==> src/rtl/ac_store_buffer_pkg.sv <==
// Shared definitions for the accumulator store buffer: default datapath
// widths (shared with the AC/AR registers) and the drain FSM state encoding.
package ac_store_buffer_pkg;

  localparam int WORD_SIZE_DEF  = 24;
  localparam int ADDR_WIDTH_DEF = 16;
  localparam int DEPTH_DEF      = 4;

  // Drain FSM: IDLE looks for a pending entry, WRITE holds the strobe until ack.
  typedef enum logic {
    IDLE  = 1'b0,
    WRITE = 1'b1
  } sb_state_t;

endpackage

==> src/rtl/ac_store_buffer_if.sv <==
// Store-request and data-memory write bus of the accumulator store buffer.
//
// Handshakes:
//  - Store side: a store transfers at a rising edge where st_valid & st_ready.
//    st_ready depends only on buffer occupancy, never on st_valid.
//  - Memory side: mem_we rises with mem_addr/mem_data already valid; all three
//    hold until an edge with mem_ack=1, which retires the write. mem_ack is
//    ignored while mem_we=0.
// master = control unit / memory model side, slave = the store buffer.
interface ac_store_buffer_if
  import ac_store_buffer_pkg::*;
#(
  parameter int WORD_SIZE  = WORD_SIZE_DEF,
  parameter int ADDR_WIDTH = ADDR_WIDTH_DEF
);

  logic                  st_valid;
  logic                  st_ready;
  logic [WORD_SIZE-1:0]  st_data;
  logic [ADDR_WIDTH-1:0] st_addr;
  logic                  mem_we;
  logic [ADDR_WIDTH-1:0] mem_addr;
  logic [WORD_SIZE-1:0]  mem_data;
  logic                  mem_ack;

  modport master (
    output st_valid, st_data, st_addr, mem_ack,
    input  st_ready, mem_we, mem_addr, mem_data
  );

  modport slave (
    input  st_valid, st_data, st_addr, mem_ack,
    output st_ready, mem_we, mem_addr, mem_data
  );

endinterface

==> src/rtl/ac_store_buffer_store_fifo_mem.sv <==
// Store FIFO register file: DEPTH entries of {addr, data}, one synchronous
// write port and one combinational read port. With STORE_FWD_EN defined the
// whole array is also exported so the top can run the forwarding compare.
module ac_store_buffer_store_fifo_mem
  import ac_store_buffer_pkg::*;
#(
  parameter  int DEPTH = DEPTH_DEF,
  parameter  int W     = ADDR_WIDTH_DEF + WORD_SIZE_DEF,
  localparam int AW    = $clog2(DEPTH)
) (
  input  logic                    clk,
  input  logic                    we,
  input  logic [AW-1:0]           waddr,
  input  logic [W-1:0]            wdata,
  input  logic [AW-1:0]           raddr,
  output logic [W-1:0]            rdata
`ifdef STORE_FWD_EN
  ,
  output logic [DEPTH-1:0][W-1:0] entries
`endif
);

  logic [DEPTH-1:0][W-1:0] mem;

  // Entry contents carry no reset: occupancy is tracked by the top's count.
  always_ff @(posedge clk) begin
    if (we) mem[waddr] <= wdata;
  end

  assign rdata = mem[raddr];

`ifdef STORE_FWD_EN
  assign entries = mem;
`endif

endmodule

==> src/rtl/ac_store_buffer.sv <==
// Accumulator store buffer: queues {AR, AC} store requests and drains them in
// order to data memory over a we/ack handshake, one write every two cycles.
// Optional feature macro: STORE_FWD_EN adds ld_addr/fwd_hit/fwd_data so AC
// loads can see stores that have not yet retired to memory.
module ac_store_buffer
  import ac_store_buffer_pkg::*;
#(
  parameter  int WORD_SIZE  = WORD_SIZE_DEF,
  parameter  int ADDR_WIDTH = ADDR_WIDTH_DEF,
  parameter  int DEPTH      = DEPTH_DEF,
  localparam int PW         = $clog2(DEPTH),
  localparam int CW         = PW + 1
) (
  input  logic                  clk,
  input  logic                  rst,
  ac_store_buffer_if.slave      bus,
  output logic                  empty,
  output logic [CW-1:0]         count,
  output sb_state_t             dbg_state
`ifdef STORE_FWD_EN
  ,
  input  logic [ADDR_WIDTH-1:0] ld_addr,
  output logic                  fwd_hit,
  output logic [WORD_SIZE-1:0]  fwd_data
`endif
);

  localparam int EW = ADDR_WIDTH + WORD_SIZE;

  logic [PW-1:0] wr_ptr;
  logic [PW-1:0] rd_ptr;
  logic [EW-1:0] head;
  sb_state_t     state;
  logic          push;
  logic          pop;

  // A full buffer refuses pushes even when the head retires on the same edge.
  assign bus.st_ready = (count != CW'(DEPTH));
  assign push         = bus.st_valid & bus.st_ready;
  assign pop          = (state == WRITE) & bus.mem_ack;
  assign empty        = (count == '0) & (state == IDLE);
  assign dbg_state    = state;

`ifdef STORE_FWD_EN
  logic [DEPTH-1:0][EW-1:0] entries;
  logic [PW-1:0]            fwd_idx;
`endif

  ac_store_buffer_store_fifo_mem #(
    .DEPTH (DEPTH),
    .W     (EW)
  ) u_store_fifo_mem (
    .clk   (clk),
    .we    (push),
    .waddr (wr_ptr),
    .wdata ({bus.st_addr, bus.st_data}),
    .raddr (rd_ptr),
    .rdata (head)
`ifdef STORE_FWD_EN
    ,
    .entries (entries)
`endif
  );

  // Pointers and occupancy: push and pop on the same edge leave count unchanged.
  always_ff @(posedge clk) begin
    if (!rst) begin
      wr_ptr <= '0;
      rd_ptr <= '0;
      count  <= '0;
    end else begin
      if (push) wr_ptr <= wr_ptr + PW'(1);
      if (pop)  rd_ptr <= rd_ptr + PW'(1);
      count <= count + CW'(push) - CW'(pop);
    end
  end

  // Drain FSM with registered write strobe, address and data.
  always_ff @(posedge clk) begin
    if (!rst) begin
      state        <= IDLE;
      bus.mem_we   <= 1'b0;
      bus.mem_addr <= '0;
      bus.mem_data <= '0;
    end else begin
      case (state)
        IDLE: begin
          if (count != '0) begin
            state                        <= WRITE;
            bus.mem_we                   <= 1'b1;
            {bus.mem_addr, bus.mem_data} <= head;
          end
        end
        WRITE: begin
          if (bus.mem_ack) begin
            state      <= IDLE;
            bus.mem_we <= 1'b0;
          end
        end
        default: begin
          state      <= IDLE;
          bus.mem_we <= 1'b0;
        end
      endcase
    end
  end

`ifdef STORE_FWD_EN
  // Scan occupied entries oldest to youngest so the youngest match wins.
  always_comb begin
    fwd_hit  = 1'b0;
    fwd_data = '0;
    fwd_idx  = '0;
    for (int i = 0; i < DEPTH; i++) begin
      fwd_idx = rd_ptr + PW'(i);
      if ((CW'(i) < count) && (entries[fwd_idx][EW-1 -: ADDR_WIDTH] == ld_addr)) begin
        fwd_hit  = 1'b1;
        fwd_data = entries[fwd_idx][WORD_SIZE-1:0];
      end
    end
  end
`endif

endmodule

==> src/flat_wrapper.sv <==
// flat-port wrapper written by rule: the top's interface ports become plain ports
module ac_store_buffer_flat import ac_store_buffer_pkg::*;
#(
  parameter  int WORD_SIZE  = WORD_SIZE_DEF,
  parameter  int ADDR_WIDTH = ADDR_WIDTH_DEF,
  parameter  int DEPTH      = DEPTH_DEF,
  localparam int PW         = $clog2(DEPTH),
  localparam int CW         = PW + 1
)
  (clk, rst, empty, count, dbg_state, bus_st_valid, bus_st_data, bus_st_addr, bus_mem_ack, bus_st_ready, bus_mem_we, bus_mem_addr, bus_mem_data);
  ac_store_buffer_if #(.WORD_SIZE(WORD_SIZE), .ADDR_WIDTH(ADDR_WIDTH)) bus_i ();
  input  logic clk;
  input  logic rst;
  output logic empty;
  output logic [CW-1:0] count;
  output sb_state_t dbg_state;
  input wire logic [$bits(bus_i.st_valid)-1:0] bus_st_valid;
  input wire logic [$bits(bus_i.st_data)-1:0] bus_st_data;
  input wire logic [$bits(bus_i.st_addr)-1:0] bus_st_addr;
  input wire logic [$bits(bus_i.mem_ack)-1:0] bus_mem_ack;
  output wire logic [$bits(bus_i.st_ready)-1:0] bus_st_ready;
  output wire logic [$bits(bus_i.mem_we)-1:0] bus_mem_we;
  output wire logic [$bits(bus_i.mem_addr)-1:0] bus_mem_addr;
  output wire logic [$bits(bus_i.mem_data)-1:0] bus_mem_data;
  assign bus_i.st_valid = bus_st_valid;
  assign bus_i.st_data = bus_st_data;
  assign bus_i.st_addr = bus_st_addr;
  assign bus_i.mem_ack = bus_mem_ack;
  assign bus_st_ready = bus_i.st_ready;
  assign bus_mem_we = bus_i.mem_we;
  assign bus_mem_addr = bus_i.mem_addr;
  assign bus_mem_data = bus_i.mem_data;
  ac_store_buffer #(.WORD_SIZE(WORD_SIZE), .ADDR_WIDTH(ADDR_WIDTH), .DEPTH(DEPTH)) u_core (.clk(clk), .rst(rst), .bus(bus_i), .empty(empty), .count(count), .dbg_state(dbg_state));
endmodule
==> config.mk <==
export PLATFORM = asap7
export DESIGN_NAME = ac_store_buffer_flat
export DESIGN_NICKNAME = d
export VERILOG_FILES = /design/src/rtl/ac_store_buffer_pkg.sv /design/src/rtl/ac_store_buffer_if.sv /design/src/rtl/ac_store_buffer_store_fifo_mem.sv /design/src/rtl/ac_store_buffer.sv /design/src/flat_wrapper.sv
export SDC_FILE = /design/constraint.sdc
export NUM_CORES = 1
export LEC_CHECK = 0
export ABC_AREA = 1
export BUFFER_PORTS_ARGS = -buffer_cell BUFx2_ASAP7_75t_R
export CAP_MARGIN = 40
export CORE_AREA = 1 1 22.3 22.5
export CORNER = TC
export DETAILED_ROUTE_END_ITERATION = 6
export DIE_AREA = 0 0 23.3 23.5
export SLEW_MARGIN = 30
export SYNTH_ARGS = -nofsm -noshare
export SYNTH_HDL_FRONTEND = slang
export SYNTH_SLANG_ARGS = --single-unit
==> constraint.sdc <==
# times in ps, capacitances in fF
create_clock -name clk -period 545 [get_ports clk]
set_clock_uncertainty 20 [all_clocks]
set_input_delay 27.25 -clock clk [delete_from_list [all_inputs] [get_ports clk]]
set_output_delay 27.25 -clock clk [all_outputs]
set_load 5 [all_outputs]
==> run summary, run 1 <==
final hold violations - 0
clock root buffer - BUFx8
fmax - 2590 MHz
Final Instance Area - 183 um^2
M3 WL - 1.42 mm
CTS max path bufs - 3
Reg clk slew, reported paths - 16 ps
crit path DAT - 436 ps
boundary pin count - 91
Post-Syn Nets - 1236
Vias - 10142
Initial Util - 34.7%
worst relative slew slack - 41.7%
synthesis-to-finish area growth - 16.6%
Power Dens Cells - 12900 nW/um^2
list of most frequent post-synthesis cells - OAI21x1, DFFHQNx1, INVx1
Synth Register Bits - 209
M3 GRT Util - 13.4%
DRT iter0 DRCs - 139
Die ar. - 548 um^2
vias in the first global route - 9649
die width - 23.3 um
worst hold path class - in -> reg
M2 Resource Use GR - 16.5%
FF/Latch Area - 61.0 um^2
Worst-Skew Late Latency - 81 ps
max-slew violations - 0
count leader, synth - OAI21x1
Remaining DRCs - 0
max-cap viol count - 0
Setup crit start kind - flip-flop
Yosys top cell by area - DFFHQNx1
post-route ant nets - 0
Mapped Cells - 1191
Comb pwr share - 38.5%
M2 Wirelength - 1.30 mm
core area - 453 um^2
min cycle time layout - 385 ps
post-synth cell types - 23
Worst-Margin Slew - 186 ps
CTS tree - done
CP Max Fanout - 44
Clk pwr share - 17.6%
Placed Instance Area - 164 um^2
Final #Nets - 1444
P_sw - 894 uW
worst-path cell chain - NAND2x1 -> NOR2x2 -> BUFx3 -> NAND2x1 -> BUFx2 -> OAI21x1
Most used DFF post-synth - DFFHQNx1
fin util - 40.5%
register area share after synthesis - 38.8%
Post-CTS Setup Repair Bufs - 0
Int Pwr - 1470 uW
sequential share of power - 43.8%
RSZ-0062 raised after global routing - no
routed wire length on M4 - 161 um
Syn. warnings - 1
largest net degree at the start of global routing - 57
M4 GRT Util - 1.18%
LEAKAGE - 0.158 uW
first-pass GRT wire length - 4.79 mm
number of CTS-inserted buffers - 14
share of cells above drive strength 1 - 26.0%
aggregate global-route resource usage - 6.64%
syn avg cell area - 0.132 um^2
# H-tree levels - 1
DP HPWL - 1.88 mm
largest cells by area after synthesis - DFFHQNx1, OAI21x1, NAND2x1
CP max-delay cell - DFFHQNx3
switching part of the total power - 37.9%
layout filler cell count - 2255
WS Path Type - reg -> reg
grt total ovfl - 0
post_cts resized - 0
status - finished, final reports clean
endpoints failing setup - 0
maximum vdd drop - 3540 uV
n_diodes - 0
Post-CTS Hold Fix Bufs - 170
most used routing layer in global routing - M2
site row count - 79
Synth top area share - 38.8%
GPL Wtd Cong - 0.517
Final period util - 70.7%
crit-path most repeated cell - NAND2x1
DR vias/cell - 6.48
Mapped Area - 157 um^2
Pre-antenna DRT Iters - 3
Worst EP required - 595 ps
Critical Path Max Stage Delay - 123 ps
multi-input logic area - 79.9 um^2
PortBufs - 90
die span in y - 23.5 um
crit end category - flip-flop
Total Wirelength - 2.95 mm
async set-reset flop share out of synthesis - 0%
Avg WL per Cell - 1.89 um
CTS sink count - 209
setup TNS - 0 ps
## stage by stage
step,total power [uW],hold WS [ps],setup WS (ps),instances
floorplan,1820,14.8,257,1191
detailed placement,1950,31.0,187,1371
global placement,1920,30.6,187,1363
CTS,2380,3.97,171,1565
finish,2360,6.03,160,1565
global route,2450,5.49,152,1565
## kinds of logic after synthesis
family | count (synthesis) | share of synthesized area [%]
xor gates and xnor gates | 2 | 0.204
buffers and inverters | 264 | 10.4
DFF | 209 | 38.8
AOI/OAI and AO/OA | 412 | 29.8
and+or+nand+nor | 303 | 20.7
adders and majority gates | 1 | 0.130
## layer usage
metal  vias up  part of all wire [%]
M7           -                     0
M6           0                     0
M5           0                   2.5
M4          65                   5.5
M3         296                    48
M2        5556                    44
M1        4225                     -
## state kept, by name (all words and copies together), names as in the netlist
signal / count
u_core.count: 3
u_core.rd_ptr: 2
u_core.bus.mem_addr: 16
u_core.wr_ptr: 2
u_core.bus.mem_we: 1
u_core.bus.mem_data: 24
u_core.dbg_state: 1
u_core.u_store_fifo_mem.mem: 160
## cell type report
type,instances,area share (%)
Clock buffer,22,3.43
Clock inverter,2,0.0955
Inverter,173,4.19
Multi-Input combinational cell,718,43.6
Sequential cell,209,33.3
Tap cell,158,2.52
Timing Repair Buffer,283,12.8
## power groups by stage
stage	combinational (uW)	sequential, uW	clock, uW
6_report	910	1030	416
5_1_grt	968	1050	436
4_1_cts	921	1040	422
3_5_place_dp	895	1050	0
3_3_place_gp	869	1050	0
2_1_floorplan	783	1030	0
## layout by cell type, fill, tap and decap left out, types with 2 or more instances in the layout
cell type,count
BUFx8,3
OR3x1,2
OAI21x1,283
INVx2,4
NAND2x2,2
OA21x2,3
DFFHQNx1,206
AOI21x1,84
NAND2x1,169
NOR2x1,4
BUFx6f,4
DFFHQNx3,2
XOR2x2,2
AND3x1,2
BUFx24,7
INVx1,168
BUFx2,261
NAND3x1,80
BUFx3,11
BUFx10,2
AO21x1,42
NOR2x2,2
BUFx16f,16
AND2x2,42
## final timing paths
path,cells after the start,to,from,slack (ps)
worst max-delay path,6,u_core.u_store_fifo_mem.mem[35],u_core.wr_ptr[1],160
worst min-delay path,6,u_core.wr_ptr[1],bus_st_valid,6
worst max register to register,6,u_core.u_store_fifo_mem.mem[35],u_core.wr_ptr[1],160
worst min register to register,1,u_core.u_store_fifo_mem.mem[102],u_core.u_store_fifo_mem.mem[102],30
## critical path, delay by kind of cell (launching register included)
family | cells | cell delay (ps)
AO/OA/AOI/OAI | 1 | 10
AND/OR/NAND/NOR | 3 | 97
flip-flops | 1 | 123
buffers and inverters | 2 | 91
Note: power is estimated with default switching activity, not from simulation.
==> run 2, diff against run 1 <==
clock period = 390 ps   (was 545 ps; I/O delays follow)
==> run summary, run 2 (synthesis results as in run 1) <==
DP HPWL - 1.83 mm
WHS Endpoint - u_core.u_store_fifo_mem.mem[22]
endpoints failing setup - 0
# H-tree levels - 1
n_diodes - 0
fin util - 41.0%
CTS sink count - 209
fmax - 2930 MHz
worst-path cell chain - NAND2x2 -> OAI21x1 -> NOR2x2 -> BUFx3 -> NAND2x1 -> BUFx2 -> OAI21x1 -> BUFx2
multi-input logic area - 79.9 um^2
final hold violations - 0
worst hold path class - in -> reg
Worst EP required - 447 ps
Total Wirelength - 2.92 mm
first-pass GRT wire length - 4.82 mm
worst relative slew slack - 38.0%
M3 WL - 1.42 mm
Final period util - 87.4%
setup slack, reg-to-reg - 49 ps
share of cells above drive strength 1 - 28.7%
Worst-Skew Late Latency - 82 ps
layout filler cell count - 2353
WS Path Type - reg -> reg
Power Dens Cells - 17600 nW/um^2
CP max-delay cell - DFFHQNx1
Worst-Margin Slew - 198 ps
routed wire length on M4 - 141 um
DRT iter0 DRCs - 106
Remaining DRCs - 0
WP buf/inv - 3
PortBufs - 90
Die ar. - 548 um^2
largest registers - u_core.u_store_fifo_mem.mem (160), u_core.bus.mem_data (24), u_core.bus.mem_addr (16)
vias in the first global route - 9928
RR Startpoint - u_core.count[1]
post-route ant nets - 0
clock root buffer - BUFx8
die width - 23.3 um
aggregate global-route resource usage - 6.58%
M2 Wirelength - 1.29 mm
hold path startpoint - bus_st_data[22]
crit end category - flip-flop
largest net degree at the start of global routing - 82
core area - 453 um^2
die span in y - 23.5 um
Reg clk slew, reported paths - 18 ps
boundary pin count - 91
Worst Hold Depth - 6
Critical Path Max Stage Delay - 80 ps
site row count - 79
min cycle time layout - 341 ps
CTS tree - done
max-slew violations - 0
reg2reg end - u_core.u_store_fifo_mem.mem[117]
cells on worst reg2reg path - 8
CTS max path bufs - 3
family with the most delay on the worst path - buffers and inverters
setup TNS - 0 ps
number of CTS-inserted buffers - 14
crit path DAT - 397 ps
LEAKAGE - 0.157 uW
Pre-antenna DRT Iters - 3
grt total ovfl - 0
max reg flops - 160
maximum vdd drop - 7580 uV
GPL Wtd Cong - 0.515
Post-CTS Setup Repair Bufs - 0
CP Max Fanout - 36
Vias - 10271
most frequent cells in the layout - BUFx2, OAI21x1, DFFHQNx1
max-cap viol count - 0
synthesis-to-finish area growth - 18.1%
Setup crit start kind - flip-flop
status - finished, final reports clean
Avg WL per Cell - 1.80 um
Reg with most FFs - u_core.u_store_fifo_mem.mem
FF/Latch Area - 61.0 um^2
commonest non-fill, non-tap cell in the layout - BUFx2
Final #Nets - 1497
Initial Util - 34.7%
DR vias/cell - 6.35
RSZ-0062 raised after global routing - no
[run 2: cell types whose count changed in the layout (fill, tap and decap cells not counted)]
| cell | before | now |
|---|---|---|
| BUFx16f | 16 | 14 |
| BUFx2 | 261 | 316 |
| CKINVDCx5p33 | 0 | 2 |
| BUFx24 | 7 | 2 |
| BUFx6f | 4 | 7 |
| BUFx3 | 11 | 9 |
| INVx3 | 1 | 0 |
| BUFx10 | 2 | 3 |
| INVx5 | 1 | 3 |
[run 2: worst register-to-register path, stage delays in order (launching register included)]
cell      delay, ps
DFFHQNx1         80
NAND2x2          20
OAI21x1          37
NOR2x2           22
BUFx3            62
NAND2x1          37
BUFx2            24
OAI21x1          10
BUFx2            24
[run 2: worst max-delay path by stage]
stage	startpoint	end	slack (ps)	cells past startpoint
floorplan	u_core.dbg_state	u_core.count[1]	102	6
global placement	u_core.count[1]	u_core.u_store_fifo_mem.mem[46]	81	6
detailed placement	u_core.count[1]	u_core.u_store_fifo_mem.mem[113]	77	6
CTS	u_core.count[1]	u_core.u_store_fifo_mem.mem[117]	50	8
global route	u_core.count[1]	u_core.u_store_fifo_mem.mem[117]	35	8
finish	u_core.count[1]	u_core.u_store_fifo_mem.mem[117]	49	8
[run 2: power by group]
| part | total [uW] | switching (uW) | internal, uW | leakage (uW) |
|---|---|---|---|---|
| Clock | 509 | 243 | 266 | 0.00810 |
| Sequential | 1440 | 203 | 1230 | 0.0479 |
| Combinational | 1330 | 819 | 510 | 0.101 |
[run 2: timing repair]
action / CTS / global route
gates resized for setup: 0 / 0
setup endpoints to repair: 0 / 0
hold buffers: 222 / 2
hold endpoints to repair: 174 / 2
[run 2: per-stage QoR]
stage,instance area [um^2],power (uW),hold slack (ps),setup WS (ps),instances
CTS,185,3300,0.0185,49.6,1616
detailed placement,163,2710,31.1,76.8,1370
finish,186,3270,1.19,49.3,1618
floorplan,157,2540,7.01,102,1191
global route,186,3410,1.33,34.9,1618
global placement,162,2690,30.6,81.0,1366
[run 2: cell type report]
class                      instances  area share (%)
clock buffer                      19            2.61
clock inverter                     5           0.511
inverter                         173            4.13
multi-input combinational        718            43.0
sequential                       209            32.9
tap                              158            2.48
timing repair buffer             336            14.3
[run 2: per-layer routing]
metal  share of wire, %  global-route usage, %  vias to the layer above
M4                  4.8                   1.14                       59
M2                   44                   16.3                     5624
M6                    0                      0                        0
M3                   49                   13.3                      257
M7                    0                      0                        -
M5                  2.3                   1.20                        0
M1                    -                      -                     4331
